`src/rtl/sprite_draw_ctrl.sv`:
```
// Box-sprite sequencer: draws, erases, probes and redraws one SPR_W x SPR_H sprite per frame,
// emitting one pixel address (and optional write strobe) per clock toward the frame buffer.
module sprite_draw_ctrl #(
  parameter int unsigned SPR_W    = 4,
  parameter int unsigned SPR_H    = 4,
  parameter int unsigned X_MAX    = 159,
  parameter int unsigned Y_MAX    = 119,
  parameter logic [7:0]  BG_COLOR = 8'h00,
  parameter logic [7:0]  FG_COLOR = 8'hE0
) (
  input  logic       clk,
  input  logic       reset,
  input  logic       start,
  input  logic       stop,
  input  logic       frame_tick,
  input  logic [1:0] dir,
  input  logic [7:0] color_obs,
  output logic [7:0] x,
  output logic [7:0] y,
  output logic [7:0] color_draw,
  output logic       plot,
  output logic       busy,
  output logic       collide,
  output logic [4:0] state
);

  typedef enum logic [4:0] {
    S_IDLE      = 5'd0,
    S_DRAW      = 5'd1,
    S_WAIT      = 5'd2,
    S_ERASE     = 5'd3,
    S_MOVE      = 5'd4,
    S_PROBE     = 5'd5,
    S_PROBE_END = 5'd6
  } state_t;

  localparam logic [8:0] X_LIM   = 9'(X_MAX - SPR_W + 1);
  localparam logic [8:0] Y_LIM   = 9'(Y_MAX - SPR_H + 1);
  localparam logic [3:0] CX_LAST = 4'(SPR_W - 1);
  localparam logic [3:0] CY_LAST = 4'(SPR_H - 1);

  state_t     r_state;
  logic [7:0] r_pos_x, r_pos_y;
  logic [7:0] r_base_x, r_base_y;
  logic [3:0] r_cx, r_cy;
  logic [7:0] r_x, r_y, r_color;
  logic       r_plot, r_busy, r_collide, r_blocked;

  logic       w_last, w_first, w_hit, w_cand_ok;
  logic [3:0] w_cx_nxt, w_cy_nxt;
  logic [7:0] w_scan_x, w_scan_y;
  logic [8:0] w_cand_x, w_cand_y;

  always_comb begin
    w_last   = (r_cx == CX_LAST) && (r_cy == CY_LAST);
    w_first  = (r_cx == '0) && (r_cy == '0);
    w_cx_nxt = (r_cx == CX_LAST) ? '0 : r_cx + 4'd1;
    w_cy_nxt = (r_cx == CX_LAST) ? r_cy + 4'd1 : r_cy;
    w_scan_x = r_base_x + {4'b0000, w_cx_nxt};
    w_scan_y = r_base_y + {4'b0000, w_cy_nxt};
    w_hit    = (color_obs != BG_COLOR);
  end

  // 9-bit candidate: a step below 0 wraps to 9'h1FF and fails the range test
  always_comb begin
    w_cand_x = {1'b0, r_pos_x};
    w_cand_y = {1'b0, r_pos_y};
    case (dir)
      2'd0:    w_cand_x = {1'b0, r_pos_x} + 9'd1;
      2'd1:    w_cand_x = {1'b0, r_pos_x} - 9'd1;
      2'd2:    w_cand_y = {1'b0, r_pos_y} + 9'd1;
      default: w_cand_y = {1'b0, r_pos_y} - 9'd1;
    endcase
    w_cand_ok = (w_cand_x <= X_LIM) && (w_cand_y <= Y_LIM);
  end

  always_ff @(posedge clk or negedge reset) begin
    if (!reset) begin
      r_state   <= S_IDLE;
      r_pos_x   <= '0;
      r_pos_y   <= '0;
      r_base_x  <= '0;
      r_base_y  <= '0;
      r_cx      <= '0;
      r_cy      <= '0;
      r_x       <= '0;
      r_y       <= '0;
      r_color   <= '0;
      r_plot    <= 1'b0;
      r_busy    <= 1'b0;
      r_collide <= 1'b0;
      r_blocked <= 1'b0;
    end else begin
      case (r_state)
        S_IDLE: begin
          r_plot <= 1'b0;
          r_busy <= 1'b0;
          if (start) begin
            r_state  <= S_DRAW;
            r_base_x <= r_pos_x;
            r_base_y <= r_pos_y;
            r_cx     <= '0;
            r_cy     <= '0;
            r_x      <= r_pos_x;
            r_y      <= r_pos_y;
            r_color  <= FG_COLOR;
            r_plot   <= 1'b1;
            r_busy   <= 1'b1;
          end
        end

        S_DRAW: begin
          if (w_last) begin
            r_state <= S_WAIT;
            r_plot  <= 1'b0;
            r_busy  <= 1'b0;
          end else begin
            r_cx <= w_cx_nxt;
            r_cy <= w_cy_nxt;
            r_x  <= w_scan_x;
            r_y  <= w_scan_y;
          end
        end

        S_WAIT: begin
          r_plot <= 1'b0;
          if (stop) begin
            r_state <= S_IDLE;
          end else if (frame_tick) begin
            r_state  <= S_ERASE;
            r_base_x <= r_pos_x;
            r_base_y <= r_pos_y;
            r_cx     <= '0;
            r_cy     <= '0;
            r_x      <= r_pos_x;
            r_y      <= r_pos_y;
            r_color  <= BG_COLOR;
            r_plot   <= 1'b1;
            r_busy   <= 1'b1;
          end
        end

        S_ERASE: begin
          if (w_last) begin
            r_state <= S_MOVE;
            r_plot  <= 1'b0;
          end else begin
            r_cx <= w_cx_nxt;
            r_cy <= w_cy_nxt;
            r_x  <= w_scan_x;
            r_y  <= w_scan_y;
          end
        end

        S_MOVE: begin
          r_cx <= '0;
          r_cy <= '0;
          if (!w_cand_ok) begin
            r_collide <= 1'b1;
            r_state   <= S_DRAW;
            r_base_x  <= r_pos_x;
            r_base_y  <= r_pos_y;
            r_x       <= r_pos_x;
            r_y       <= r_pos_y;
            r_color   <= FG_COLOR;
            r_plot    <= 1'b1;
          end else begin
            r_collide <= 1'b0;
            r_blocked <= 1'b0;
            r_state   <= S_PROBE;
            r_base_x  <= w_cand_x[7:0];
            r_base_y  <= w_cand_y[7:0];
            r_x       <= w_cand_x[7:0];
            r_y       <= w_cand_y[7:0];
          end
        end

        // color_obs lags the address by one clock, so cycle k judges pixel k-1
        S_PROBE: begin
          if (!w_first && w_hit) r_blocked <= 1'b1;
          if (w_last) begin
            r_state <= S_PROBE_END;
          end else begin
            r_cx <= w_cx_nxt;
            r_cy <= w_cy_nxt;
            r_x  <= w_scan_x;
            r_y  <= w_scan_y;
          end
        end

        S_PROBE_END: begin
          r_state <= S_DRAW;
          r_cx    <= '0;
          r_cy    <= '0;
          r_color <= FG_COLOR;
          r_plot  <= 1'b1;
          if (r_blocked || w_hit) begin
            r_collide <= 1'b1;
            r_base_x  <= r_pos_x;
            r_base_y  <= r_pos_y;
            r_x       <= r_pos_x;
            r_y       <= r_pos_y;
          end else begin
            r_pos_x <= r_base_x;
            r_pos_y <= r_base_y;
            r_x     <= r_base_x;
            r_y     <= r_base_y;
          end
        end

        default: begin
          r_state <= S_IDLE;
          r_plot  <= 1'b0;
          r_busy  <= 1'b0;
        end
      endcase
    end
  end

  assign x          = r_x;
  assign y          = r_y;
  assign color_draw = r_color;
  assign plot       = r_plot;
  assign busy       = r_busy;
  assign collide    = r_collide;
  assign state      = r_state;

endmodule

```
`config.mk`:
```
export PLATFORM = asap7
export DESIGN_NAME = sprite_draw_ctrl
export DESIGN_NICKNAME = d
export VERILOG_FILES = /design/src/rtl/sprite_draw_ctrl.sv
export SDC_FILE = /design/constraint.sdc
export NUM_CORES = 1
export LEC_CHECK = 0
export ABC_AREA = 1
export BUFFER_PORTS_ARGS = -buffer_cell BUFx2_ASAP7_75t_R
export CORE_MARGIN = 1
export CORE_UTILIZATION = 44
export CORNER = TC
export DETAILED_ROUTE_END_ITERATION = 10
export PLACE_DENSITY = 0.6
export SLEW_MARGIN = 10
export SYNTH_ARGS = -nofsm -noshare
export SYNTH_HDL_FRONTEND = slang
export SYNTH_SLANG_ARGS = --single-unit
```
`constraint.sdc`:
```
# times in ps, capacitances in fF
create_clock -name clk -period 1120 [get_ports clk]
set_input_delay 56 -clock clk [delete_from_list [all_inputs] [get_ports clk]]
set_output_delay 56 -clock clk [all_outputs]
set_load 1 [all_outputs]
```
### Word-level counts from Yosys, hierarchy flattened

Cells that the tools add are included.

| storage, ports and cells | value |
|---|---|
| register bits | 73 |
| logic and storage cells | 134 |

| cells by class | value |
|---|---|
| bitwise logic cells | 2 |
| mux-type cells | 55 |
| reductions and logical operators | 30 |
| magnitude comparators | 2 |
| eq/ne operators | 23 |
| add/subtract/negate cells | 8 |

Operators by type and width:

| kind | count |
|---|---|
| $mux 8 | 16 |
| $pmux 8 s4 | 3 |
| $pmux 8 s5 | 2 |
| $pmux 9 s2 | 2 |
| $pmux 5 s7 | 1 |
| $pmux 4 s4 | 2 |
| $mux 5 | 6 |
| $mux 4 | 7 |
| $ne 2x2->1 const B | 11 |
| $reduce_and 5->1 | 4 |
| $add 8x1->9 const B | 2 |
| $sub 8x1->9 const B | 2 |
| $add 8x4->8 | 2 |
| $eq 5x3->1 const B | 3 |
| $mux 1 | 11 |
| $eq 5x2->1 const B | 2 |
| $le 9x7->1 const B | 1 |
| $le 9x8->1 const B | 1 |
| $add 4x1->4 const B | 2 |
| $eq 4x2->1 const B | 2 |
| $logic_not 4->1 | 2 |
| $reduce_and 4->1 | 2 |
| $reduce_bool 4->1 | 2 |
| $reduce_bool 8->1 | 1 |
| 22 further kinds | 31 |

### Longest topological paths before layout

Gate-level depths: netlist of run 1.

| depth | value |
|---|---|
| depth after elaboration | 7 |
| depth in mapped cells | 20 |
| depth with buffers taken out | 19 |

### Least setup slack after synthesis of run 1

Ideal clock, no wire load.

| path | value |
|---|---|
| path type | input-to-reg |
| start point | input dir[1] |
| end point | register r_y[2] (netlist: y[2]) |
| path buffers | 2 |
| cell stages on the path | 20 |
| arrival time | 474.4 ps |
| setup time | 23.2 ps |
| slack | 622.4 ps |
| cell sequence | BUFx16f > INVx5 > NOR2x2 > FAx1 > INVx1 > FAx1 > NOR2x1 > AO21x1 > AOI21x1 > INVx1 > OAI21x1 > NAND2x1 > AOI21x1 > NAND2x2 > NAND2x2 > NOR2x2 > BUFx12f > AOI21x1 > AOI21x1 > OAI21x1 |

| on the way | value |
|---|---|
| cells in the longest elaborated chain, start to end | 7 |

Ends and longest elaborated chain:

| item | line | RTL |
|---|---|---|
| start, declared | 16 | `input logic [1:0] dir,` |
| $eq 2x1->1 or $logic_not 2->1 (tied branches) | 68 | `case (dir)` |
| $reduce_or 2->1 (no source line) | -- |  |
| $pmux 9 s2 | 68 |  |
| $le 9x7->1 | 74 | `w_cand_ok = (w_cand_x <= X_LIM) && (w_cand_y <= Y_LIM);` |
| $logic_and 1x1->1 | 74 |  |
| $mux 8 * | 158 | `if (!w_cand_ok) begin` |
| $pmux 8 s5 * | 94 | `case (r_state)` |
| end signal, assigned | 105 | `r_y <= r_pos_y;` |
| end signal, assigned | 164 | `r_y <= r_pos_y;` |
| end signal, assigned | 174 | `r_y <= w_cand_y[7:0];` |
| end, declared | 46 | `logic [7:0] r_x, r_y, r_color;` |

Every way passes the cells marked *; elsewhere a longest branch is shown, timed or not.
A chain may end at the register's enable or synchronous reset.

### Worst setup path in the final report of run 1

| path | value |
|---|---|
| start point | input dir[1] |
| end point | register r_color[6] (netlist: color_draw[6]) |

| on the way | value |
|---|---|
| cells in the longest elaborated chain, start to end | 7 |

Ends and longest elaborated chain:

| item | line | RTL |
|---|---|---|
| $eq 2x1->1 or $logic_not 2->1 (tied branches) | 68 |  |
| $reduce_or 2->1 (no source line) | -- |  |
| $pmux 9 s2 | 68 |  |
| $le 9x7->1 | 74 |  |
| $logic_and 1x1->1 * | 74 |  |
| $ne 2x2->1 (no source line) * | -- |  |
| $reduce_and 5->1 (no source line) * | -- |  |
| end signal, assigned | 88 | `r_color <= '0;` |
| end signal, assigned | 106 | `r_color <= FG_COLOR;` |
| end signal, assigned | 137 | `r_color <= BG_COLOR;` |
| end, declared | 46 |  |

Marks and branches as above.

==> impl_metrics.py, run 1 <==
metrics = {
    "outcome": {
        "outcome": "complete, no violations",
    },
    "floorplanning": {
        "fp.dieW_um": 16.44,
        "core-area_um2": 205.5,
        "num_rows": 53,
        "die_h_um": 16.44,
        "ioPinCount": 47,
        "floorplan.initialDensity_pct": 44.64,
        "die_area_um2": 270.3,
    },
    "place": {
        "place_area_um2": 95.86,
        "gp_congestion": 0.5579,
        "hpwl_um": 1408,
        "place_ws_ps": 416.1,
        "portBuffers": 39,
    },
    "global_route": {
        "grt_max_degree": 65,
        "grt_usage_pct": 9.231,
        "grt_pass1_vias": 6220,
        "grt_remaining_overflow": 0,
        "grt_pass1_wl_um": 3145,
    },
    "sta": {
        "setup_viol": 0,
        "slew_viol_final": 0,
        "min_period_over_period_pct": 57.30,
        "rsz0062_at_grt": "false",
        "hold_violations": 0,
        "finClkSkew_ps": 5.310,
        "setup_slack_ps": 478.2,
        "relSlewSlack_pct": 30.10,
        "tightestPinTransition_ps": 223.7,
        "timing.setup.tns_ps": 0,
        "finalCriticalPeriod_ps": 641.8,
        "fmax_ghz": 1.558,
    },
    "layout": {
        "area_growth_pct": 6.291,
        "design_area_um2": 97.54,
        "multi_input_area_um2": 56.19,
        "drive_gt1_share_pct": 18.81,
        "num_antenna_cells": 0,
        "nets": 859,
        "fillers": 1117,
        "seq_area_um2": 24.26,
    },
    "clock_tree": {
        "clkLatencyLatePin_ps": 65,
        "cts_buffers": 9,
        "cts.repair.resized": 0,
        "cts_tree": "built",
        "clkSlewWorstSetupHoldPaths_ps": 25,
        "cts_sinks": 64,
        "cts_max_level": 3,
        "cts-root-buf": "BUFx4",
        "clock_path_buffers": 2,
        "cts_hold_buf": 0,
        "cts_setup_buffers": 0,
    },
    "flow_run": {
        "drv_cap": 0,
    },
    "synth": {
        "yosysUniqueCellTypes": 41,
        "synth_most_common_cell": "INVx1",
        "ys_seq_area_share_pct": 26.44,
        "async_flop_share_pct": 100.0,
        "syn_area_per_cell_um2": 0.1204,
        "synth_commonest_cells": "123 x INVx1, 87 x NOR2x1, 84 x NAND2x1, 77 x AOI21x1, 64 x DFFASRHQNx1",
        "postSynthCellCount": 762,
        "syn_area_um2": 91.77,
        "synth_top_area_share_pct": 26.44,
        "ys_ff_latch": 64,
        "yosys.area.top_type": "DFFASRHQNx1",
        "synth_area_leaders": "DFFASRHQNx1 26%, AOI21x1 9.8%, NOR2x1 8.3%",
        "ys_warn_count": 1,
        "synth-main-ff-cell": "DFFASRHQNx1",
    },
    "setup_path": {
        "cp_max_fo": 27,
        "endpoint_kind": "register",
        "r2r_end": "color_draw[6]$_DFFE_PN0P_",
        "cp-start-kind": "input port",
        "critPathArrivalTime_ps": 688,
        "timing.rr.start": "r_pos_x[0]$_DFFE_PN0P_",
        "worst-endpoint-required_ps": 1166,
        "crit_type": "input port to register",
        "r2r_slack_ps": 560,
        "rr_worst_depth": 15,
    },
    "route": {
        "route.vias.total": 6759,
        "dr_wl_m3_um": 1025,
        "viasPerCell": 7.145,
        "wl_m2_um": 769,
        "ant_nets": 0,
        "firstDrtPassIters": 4,
        "post_drt_wl_per_cell_um": 2.115,
        "drc": 0,
        "drt_iter0_markers": 130,
        "wl_m4_um": 152,
        "wirelength_um": 2001,
    },
    "min_path": {
        "min-delay-start": "start",
        "hold_class": "input port to register",
        "hold_depth": 3,
        "min_to": "busy$_DFFE_PN0P_",
    },
    "pwr": {
        "vdd_drop_max_mv": 1.433,
        "leakage_nw": 64.03,
        "powerDensity_nw_per_um2": 6410,
    },
}
==> metrics by stage <==
stage	power [mW]	hold WS [ps]	std cells	util (%)
global placement	0.5728	56.83	930	46.64
finish	0.6252	30.93	946	47.45
detailed placement	0.5762	57.32	930	46.64
CTS	0.6277	28.51	946	47.45
floorplan	0.5367	34.84	831	-
global route	0.6531	25.52	946	47.45
==> critical path, cell delays in order <==
cell	delay (ps)
BUFx2	68
INVx5	68
NOR2x2	48
FAx1	42
INVx1	28
FAx1	75
NOR2x1	16
AO21x1	26
AOI21x1	16
INVx1	15
OAI21x1	12
NAND2x1	16
AOI21x1	15
NAND2x2	15
NAND2x2	13
NOR2x2	55
NAND2x2	31
NAND2x2	24
NAND2x1	16
OAI21x1	9
==> power by group <==
| part | leakage [nW] | switching [mW] | internal [mW] |
|---|---|---|---|
| Sequential | 10.7 | 0.0321 | 0.105 |
| Combinational | 51.3 | 0.266 | 0.171 |
| Clock | 2.04 | 0.0295 | 0.0216 |
==> routing by layer <==
layer  share of wire, %  GRT usage, %
M5                  2.6         2.365
M7                    0             0
M3                   51         19.34
M6                    0             0
M4                  7.6         1.398
M2                   38         21.75
==> cell usage in the layout (no fill, tap or decap), drive strengths merged <==
cell,n
NAND2,99
XNOR2,5
AND2,16
FA,9
BUF,56
TIELO,7
OR3,5
AO221,15
OR4,3
NAND3,7
TIEHI,64
INV,132
OAI21,47
AO21,56
AOI22,2
AOI21,77
AND5,1
XOR2,24
NOR2,91
AOI211,1
DFFASRHQN,64
AO32,6
AND3,15
OA21,14
NOR3,4
OAI22,2
OA211,18
==> layout make-up <==
| cell class | instances | area share [%] |
|---|---|---|
| clock buffers | 11 | 1.226 |
| clock inverters | 5 | 0.4933 |
| inverters | 127 | 5.994 |
| multi-input cells | 517 | 57.61 |
| flip-flops and latches | 64 | 24.87 |
| well taps | 106 | 3.169 |
| tie cells | 71 | 3.184 |
| repair buffers | 45 | 3.453 |
==> registers in the layout, summed over array words and instances, names as in the netlist <==
register and cells:
r_base_x 8, r_base_y 8, r_pos_x 8, r_pos_y 8
x 8, y 8, r_cx 4, r_cy 4
state 3, busy 1, collide 1, color_draw 1
plot 1, r_blocked 1
==> worst max-delay path by stage <==
stage                       from                        end  cells after the start
after CTS                 dir[1]  color_draw[6]$_DFFE_PN0P_                     20
after global routing      dir[1]  color_draw[6]$_DFFE_PN0P_                     20
after global placement    dir[1]  color_draw[6]$_DFFE_PN0P_                     20
final                     dir[1]  color_draw[6]$_DFFE_PN0P_                     20
after floorplan           dir[1]           y[2]$_DFFE_PN0P_                     20
after detailed placement  dir[1]  color_draw[6]$_DFFE_PN0P_                     20
==> logic make-up (layout without fill, tap and decap cells) <==
family,after synthesis,in the layout,share of synthesized area (%)
xor gates and xnor gates,29,29,5.116
AOI/OAI and AO/OA,238,238,28.92
other,2,71,0.09533
DFF,64,64,26.44
adders and majority gates,9,9,2.002
buffers and inverters,179,188,12.23
and+or+nand+nor,241,241,25.20
Note: power is estimated with default switching activity, not from simulation.
==> inputs of run 2 (changes only) <==
--- a/config.mk
+++ b/config.mk
@@ -11,7 +11,7 @@
 export CORE_UTILIZATION = 44
 export CORNER = TC
 export DETAILED_ROUTE_END_ITERATION = 10
-export PLACE_DENSITY = 0.6
+export PLACE_DENSITY = 0.62
 export SLEW_MARGIN = 10
 export SYNTH_ARGS = -nofsm -noshare
 export SYNTH_HDL_FRONTEND = slang
==> constraint.sdc (replaced) <==
# times in ps, capacitances in fF
create_clock -name clk -period 537 [get_ports clk]
set_input_delay 26.85 -clock clk [delete_from_list [all_inputs] [get_ports clk]]
set_output_delay 26.85 -clock clk [all_outputs]
set_load 1 [all_outputs]
==> run 2 against run 1 <==
Effect of this change:
- sequential power is 99% higher
- worst hold slack worse by 24 ps
- register-to-register slack worse by 530 ps
- utilization is 1.2 points higher
- combinational power is 120% higher
- total power is 110% higher
- via count is 1.1% lower
- first-iteration DRC count is 13% higher
- worst setup slack worse by 450 ps
- die area stayed put
- clock skew is 0.057 ps lower
- clock power is 110% higher
==> impl_metrics.py, run 2 (synthesized netlist as in run 1, its figures left out) <==
metrics = {
    "route": {
        "wirelength_um": 1985,
        "post_drt_wl_per_cell_um": 2.040,
        "firstDrtPassIters": 4,
        "drc": 0,
        "route.vias.total": 6685,
        "drt_iter0_markers": 147,
        "ant_nets": 0,
        "viasPerCell": 6.871,
    },
    "clock_tree": {
        "cts_max_level": 3,
        "cts-root-buf": "BUFx4",
        "cts_buffers": 9,
        "clkLatencyLatePin_ps": 65,
        "cts_setup_buffers": 0,
        "clock_path_buffers": 2,
        "cts_sinks": 64,
        "clkSlewWorstSetupHoldPaths_ps": 23,
        "cts_tree": "built",
    },
    "setup_path": {
        "cp_max_fo": 9,
        "r2r_slack_ps": 33,
        "cp-start-kind": "register",
        "worst-endpoint-required_ps": 583,
        "rr_worst_depth": 17,
        "cp_num_buf_inv": 3,
        "path_cells": "FAx1 -> INVx1 -> FAx1 -> NOR2x1 -> AO21x1 -> AOI21x1 -> INVx1 -> OAI21x1 -> NAND2x1 -> AOI21x1 -> NAND2x2 -> NAND2x2 -> NOR2x2 -> BUFx6f -> AOI21x1 -> NAND2x1 -> AOI21x1",
        "endpoint_kind": "register",
        "max_stage_delay_ps": 71,
        "crit_type": "register to register",
        "critPathTopFamily": "compound AO/OA/AOI/OAI gates",
        "critPathArrivalTime_ps": 550,
        "cpMaxStageDelayCell": "DFFASRHQNx1",
        "timing.rr.start": "r_pos_y[1]$_DFFE_PN0P_",
        "worst_path_most_repeated_cell": "AOI21x1",
        "r2r_end": "r_base_x[2]$_DFFE_PN0P_",
    },
    "layout": {
        "drive_gt1_share_pct": 21.34,
        "nets": 886,
        "seq_area_um2": 24.26,
        "mostFrequentLayoutCells": "123 x INVx1, 87 x NOR2x1, 84 x NAND2x1",
        "num_antenna_cells": 0,
        "multi_input_area_um2": 56.19,
        "fillers": 1136,
        "final_common_cell": "INVx1",
        "area_growth_pct": 9.072,
    },
    "floorplanning": {
        "ioPinCount": 47,
        "die_h_um": 16.44,
        "fp.dieW_um": 16.44,
        "core-area_um2": 205.5,
        "floorplan.initialDensity_pct": 44.64,
        "die_area_um2": 270.3,
        "num_rows": 53,
    },
    "place": {
        "hpwl_um": 1472,
        "gp_congestion": 0.5584,
        "portBuffers": 39,
    },
    "sta": {
        "fmax_ghz": 1.984,
        "hold_violations": 0,
        "min_period_over_period_pct": 93.85,
        "finalCriticalPeriod_ps": 504.0,
        "timing.setup.tns_ps": 0,
        "relSlewSlack_pct": 43.16,
        "tightestPinTransition_ps": 181.9,
        "setup_viol": 0,
        "slew_viol_final": 0,
        "rsz0062_at_grt": "false",
        "finClkSkew_ps": 5.253,
    },
    "global_route": {
        "grt_usage_pct": 9.204,
        "grt_remaining_overflow": 0,
        "grt_max_degree": 34,
        "grt_pass1_vias": 6015,
        "grt_pass1_wl_um": 3111,
    },
    "min_path": {
        "hold_class": "input port to register",
        "hold_depth": 4,
        "min-delay-start": "stop",
        "min_to": "state[1]$_DFFE_PN0P_",
    },
    "outcome": {
        "outcome": "complete, no violations",
    },
    "flow_run": {
        "drv_cap": 0,
    },
    "pwr": {
        "powerDensity_nw_per_um2": 13290,
        "total_power_mw": 1.330,
        "leakage_nw": 67.79,
        "vdd_drop_max_mv": 4.103,
    },
}
==> run 2: area by class of cell <==
cell class              instances  share of cell area (%)
clock buffers                  14                   1.588
repair buffers                 72                   5.856
inverters                     127                   5.841
tie cells                      71                   3.103
multi-input cells             517                   56.14
clock inverters                 2                  0.1457
well taps                     106                   3.088
flip-flops and latches         64                   24.24
==> run 2: repair_timing <==
| item | in CTS | in global routing |
|---|---|---|
| hold buffers | 1 | 2 |
| hold endpoints to repair | 32 | 3 |
| resized for setup | 0 | 0 |
==> run 2: metal layers <==
layer | vias to the layer above | track usage, % | share of wire (%) | wire length [µm]
M1 | 2558 | - | - | -
M2 | 3737 | 21.76 | 38 | 752
M3 | 344 | 19.21 | 52 | 1031
M4 | 46 | 2.104 | 8.2 | 162
M5 | 0 | 1.633 | 2.0 | 39
M6 | 0 | 0 | 0 | 0
M7 | - | 0 | 0 | 0
==> run 2: through the flow <==
step                cell area (µm²)  std cells  setup WS [ps]  utilization, %  hold WS, ps
detailed placement            98.14        954          14.38           47.74        56.74
finish                        100.1        973          33.02           48.69        7.389
global route                  100.1        973          13.82           48.69        4.671
global placement              98.14        954          13.32           47.74        56.35
floorplan                     94.78        831          54.80               -        5.687
CTS                           99.95        971          34.71           48.62       0.8441
==> run 2: where the power goes <==
| group | total, mW | internal [mW] | switching, mW |
|---|---|---|---|
| Sequential | 0.273 | 0.220 | 0.0533 |
| Clock | 0.106 | 0.0536 | 0.0523 |
| Combinational | 0.951 | 0.380 | 0.571 |
==> run 2: how the worst max path moves through the flow <==
stage,startpoint,to,slack (ps),cells past startpoint
floorplan,r_pos_x[1]$_DFFE_PN0P_,y[2]$_DFFE_PN0P_,55,15
global placement,dir[0],color_draw[6]$_DFFE_PN0P_,13,19
detailed placement,dir[0],color_draw[6]$_DFFE_PN0P_,14,19
CTS,r_pos_y[1]$_DFFE_PN0P_,x[2]$_DFFE_PN0P_,35,17
global route,r_pos_y[1]$_DFFE_PN0P_,x[2]$_DFFE_PN0P_,14,17
finish,r_pos_y[1]$_DFFE_PN0P_,r_base_x[2]$_DFFE_PN0P_,33,17
==> run 2: worst register-to-register path, delay by kind of cell (launching register included) <==
kind | cells | stage delay (ps)
adders and majority gates | 2 | 101
AOI/OAI and AO/OA | 6 | 127
DFF | 1 | 71
buffers and inverters | 3 | 78
and+or+nand+nor | 6 | 110
==> inputs of run 3 (changes only) <==
--- a/config.mk
+++ b/config.mk
@@ -6,12 +6,13 @@
 export NUM_CORES = 1
 export LEC_CHECK = 0
 export ABC_AREA = 1
-export BUFFER_PORTS_ARGS = -buffer_cell BUFx2_ASAP7_75t_R
+export BUFFER_PORTS_ARGS = -buffer_cell BUFx4_ASAP7_75t_R
+export CAP_MARGIN = 20
 export CORE_MARGIN = 1
-export CORE_UTILIZATION = 44
+export CORE_UTILIZATION = 35
 export CORNER = TC
 export DETAILED_ROUTE_END_ITERATION = 10
-export PLACE_DENSITY = 0.62
+export PLACE_DENSITY = 0.52
 export SLEW_MARGIN = 10
 export SYNTH_ARGS = -nofsm -noshare
 export SYNTH_HDL_FRONTEND = slang
==> run 3 against run 2 <==
Effect of this change:
- non-clock buffer count down 7
- fmax rose by 0.28%
- wire length rose by 5.6%
- worst hold slack worse by 3.5 ps
- critical path type unchanged
==> impl_metrics.py, run 3 (synthesized netlist as in run 1, its figures left out) <==
metrics = {
    "layout": {
        "drive_gt1_share_pct": 20.70,
        "stdcell_count": 978,
        "mostFrequentLayoutCells": "123 x INVx1, 87 x NOR2x1, 84 x NAND2x1",
        "num_antenna_cells": 0,
        "fillers": 1410,
        "area_growth_pct": 10.14,
        "nets": 879,
        "final_common_cell": "INVx1",
    },
    "clock_tree": {
        "clkSlewWorstSetupHoldPaths_ps": 24,
        "cts-root-buf": "BUFx4",
        "cts_max_level": 3,
        "cts_setup_buffers": 0,
        "cts_buffers": 9,
        "clock_path_buffers": 2,
        "cts_tree": "built",
        "cts_sinks": 64,
        "clkLatencyLatePin_ps": 65,
    },
    "sta": {
        "tightestPinTransition_ps": 219.1,
        "relSlewSlack_pct": 31.52,
        "rsz0062_at_grt": "false",
        "holdWs_ps": 3.898,
        "hold_violations": 0,
        "finClkSkew_ps": 5.142,
        "min_period_over_period_pct": 93.59,
        "setup_viol": 0,
        "fmax_ghz": 1.990,
        "finalCriticalPeriod_ps": 502.6,
        "slew_viol_final": 0,
        "timing.setup.tns_ps": 0,
    },
    "route": {
        "wirelength_um": 2097,
        "ant_nets": 0,
        "viasPerCell": 6.760,
        "firstDrtPassIters": 4,
        "route.vias.total": 6611,
        "drt_iter0_markers": 155,
        "post_drt_wl_per_cell_um": 2.144,
        "drc": 0,
    },
    "floorplanning": {
        "die_area_um2": 330.9,
        "fp.dieW_um": 18.19,
        "floorplan.initialDensity_pct": 35.68,
        "core-area_um2": 257.2,
        "die_h_um": 18.19,
        "ioPinCount": 47,
        "num_rows": 59,
    },
    "setup_path": {
        "endpoint_kind": "register",
        "worst_path_most_repeated_cell": "NAND2x1",
        "path_cells": "INVx1 -> FAx1 -> INVx1 -> FAx1 -> AO21x1 -> AO21x1 -> AOI21x1 -> NAND2x1 -> NAND2x1 -> NOR2x1 -> NOR2x2 -> NOR2x2 -> BUFx6f -> NAND2x1 -> AOI21x1 -> OAI21x1",
        "cpMaxStageDelayCell": "FAx1",
        "worst-endpoint-required_ps": 582,
        "critPathArrivalTime_ps": 548,
        "timing.rr.start": "r_pos_x[1]$_DFFE_PN0P_",
        "cp-start-kind": "register",
        "max_stage_delay_ps": 64,
        "crit_type": "register to register",
        "cp_max_fo": 10,
        "crit_path_start": "r_pos_x[1]$_DFFE_PN0P_",
    },
    "pwr": {
        "comb_power_share_pct": 71.4,
        "total_power_mw": 1.351,
        "vdd_drop_max_mv": 3.650,
        "power_frac_clock_pct": 8.5,
        "switching_share_pct": 50.30,
        "p_switching_mw": 0.6796,
        "powerDensity_nw_per_um2": 13370,
        "p_int_mw": 0.6715,
        "leakage_nw": 69.19,
        "p_seq_share_pct": 20.1,
    },
    "place": {
        "portBuffers": 39,
        "gp_congestion": 0.5682,
        "hpwl_um": 1515,
        "dp.cells": 960,
    },
    "global_route": {
        "grt_pass1_vias": 6098,
        "grt_max_degree": 65,
        "grt_pass1_wl_um": 3266,
        "grt_remaining_overflow": 0,
        "grt_usage_pct": 7.920,
    },
    "flow_run": {
        "drv_cap": 0,
    },
    "min_path": {
        "hold_class": "input port to async pin",
    },
    "outcome": {
        "outcome": "complete, no violations",
    },
}
[run 3: worst max-delay path: cells and delay by family (launching register included)]
family,cells,cell delay [ps]
adders and majority gates,2,110
and+or+nand+nor,6,112
DFF,1,62
buffers and inverters,3,88
AOI/OAI and AO/OA,5,107
[run 3: per-stage QoR]
stage / setup slack, ps / util [%] / instance area (µm²)
2_1_floorplan: 54.80 / - / 94.78
3_3_place_gp: 29.20 / 38.51 / 99.04
3_5_place_dp: 32.01 / 38.51 / 99.04
4_1_cts: 34.23 / 39.27 / 101.0
5_1_grt: 10.83 / 39.29 / 101.1
6_report: 34.43 / 39.29 / 101.1
[run 3: worst paths after layout]
check,slack [ps],depth (start not counted),to
max,34,16,y[0]$_DFFE_PN0P_
min,4,3,r_pos_y[5]$_DFFE_PN0P_
max in group asynchronous,460,3,color_draw[6]$_DFFE_PN0P_
min reg2reg,56,1,plot$_DFFE_PN0P_
max reg2reg,34,16,y[0]$_DFFE_PN0P_
min in group clk,13,3,busy$_DFFE_PN0P_
[run 3: routing by layer]
metal  vias up  global-route usage (%)  wire, µm
M5           3                   1.928        46
M6           0                       0         4
M7           -                       0         0
M4          41                   1.136       111
M2        3759                   20.59       944
M3         264                   15.06       990
M1        2544                       -         -
[run 3: power groups by stage]
stage	sequential [mW]	clock (mW)	combinational [mW]
final	0.271	0.115	0.965
after detailed placement	0.275	0	0.970
after global routing	0.275	0.121	1.02
after global placement	0.276	0	0.972
after CTS	0.271	0.117	0.973
after floorplan	0.258	0	0.861
[run 3: what timing repair did]
item | 4_1_cts | 5_1_grt
setup endpoints to repair | 0 | 0
gates resized for setup | 0 | 0
hold buffers | 1 | 1
endpoints found under the hold margin | 47 | 5
[run 3: area by class of cell]
| class | instances | area (µm²) | area share [%] |
|---|---|---|---|
| Sequential cell | 64 | 24.26 | 24.00 |
| Multi-Input combinational cell | 517 | 56.19 | 55.60 |
| Tie cell | 71 | 3.106 | 3.073 |
| Tap cell | 118 | 3.441 | 3.404 |
| Clock inverter | 1 | 0.08748 | 0.08655 |
| Clock buffer | 15 | 1.793 | 1.774 |
| Inverter | 127 | 5.847 | 5.785 |
| Timing Repair Buffer | 65 | 6.342 | 6.275 |
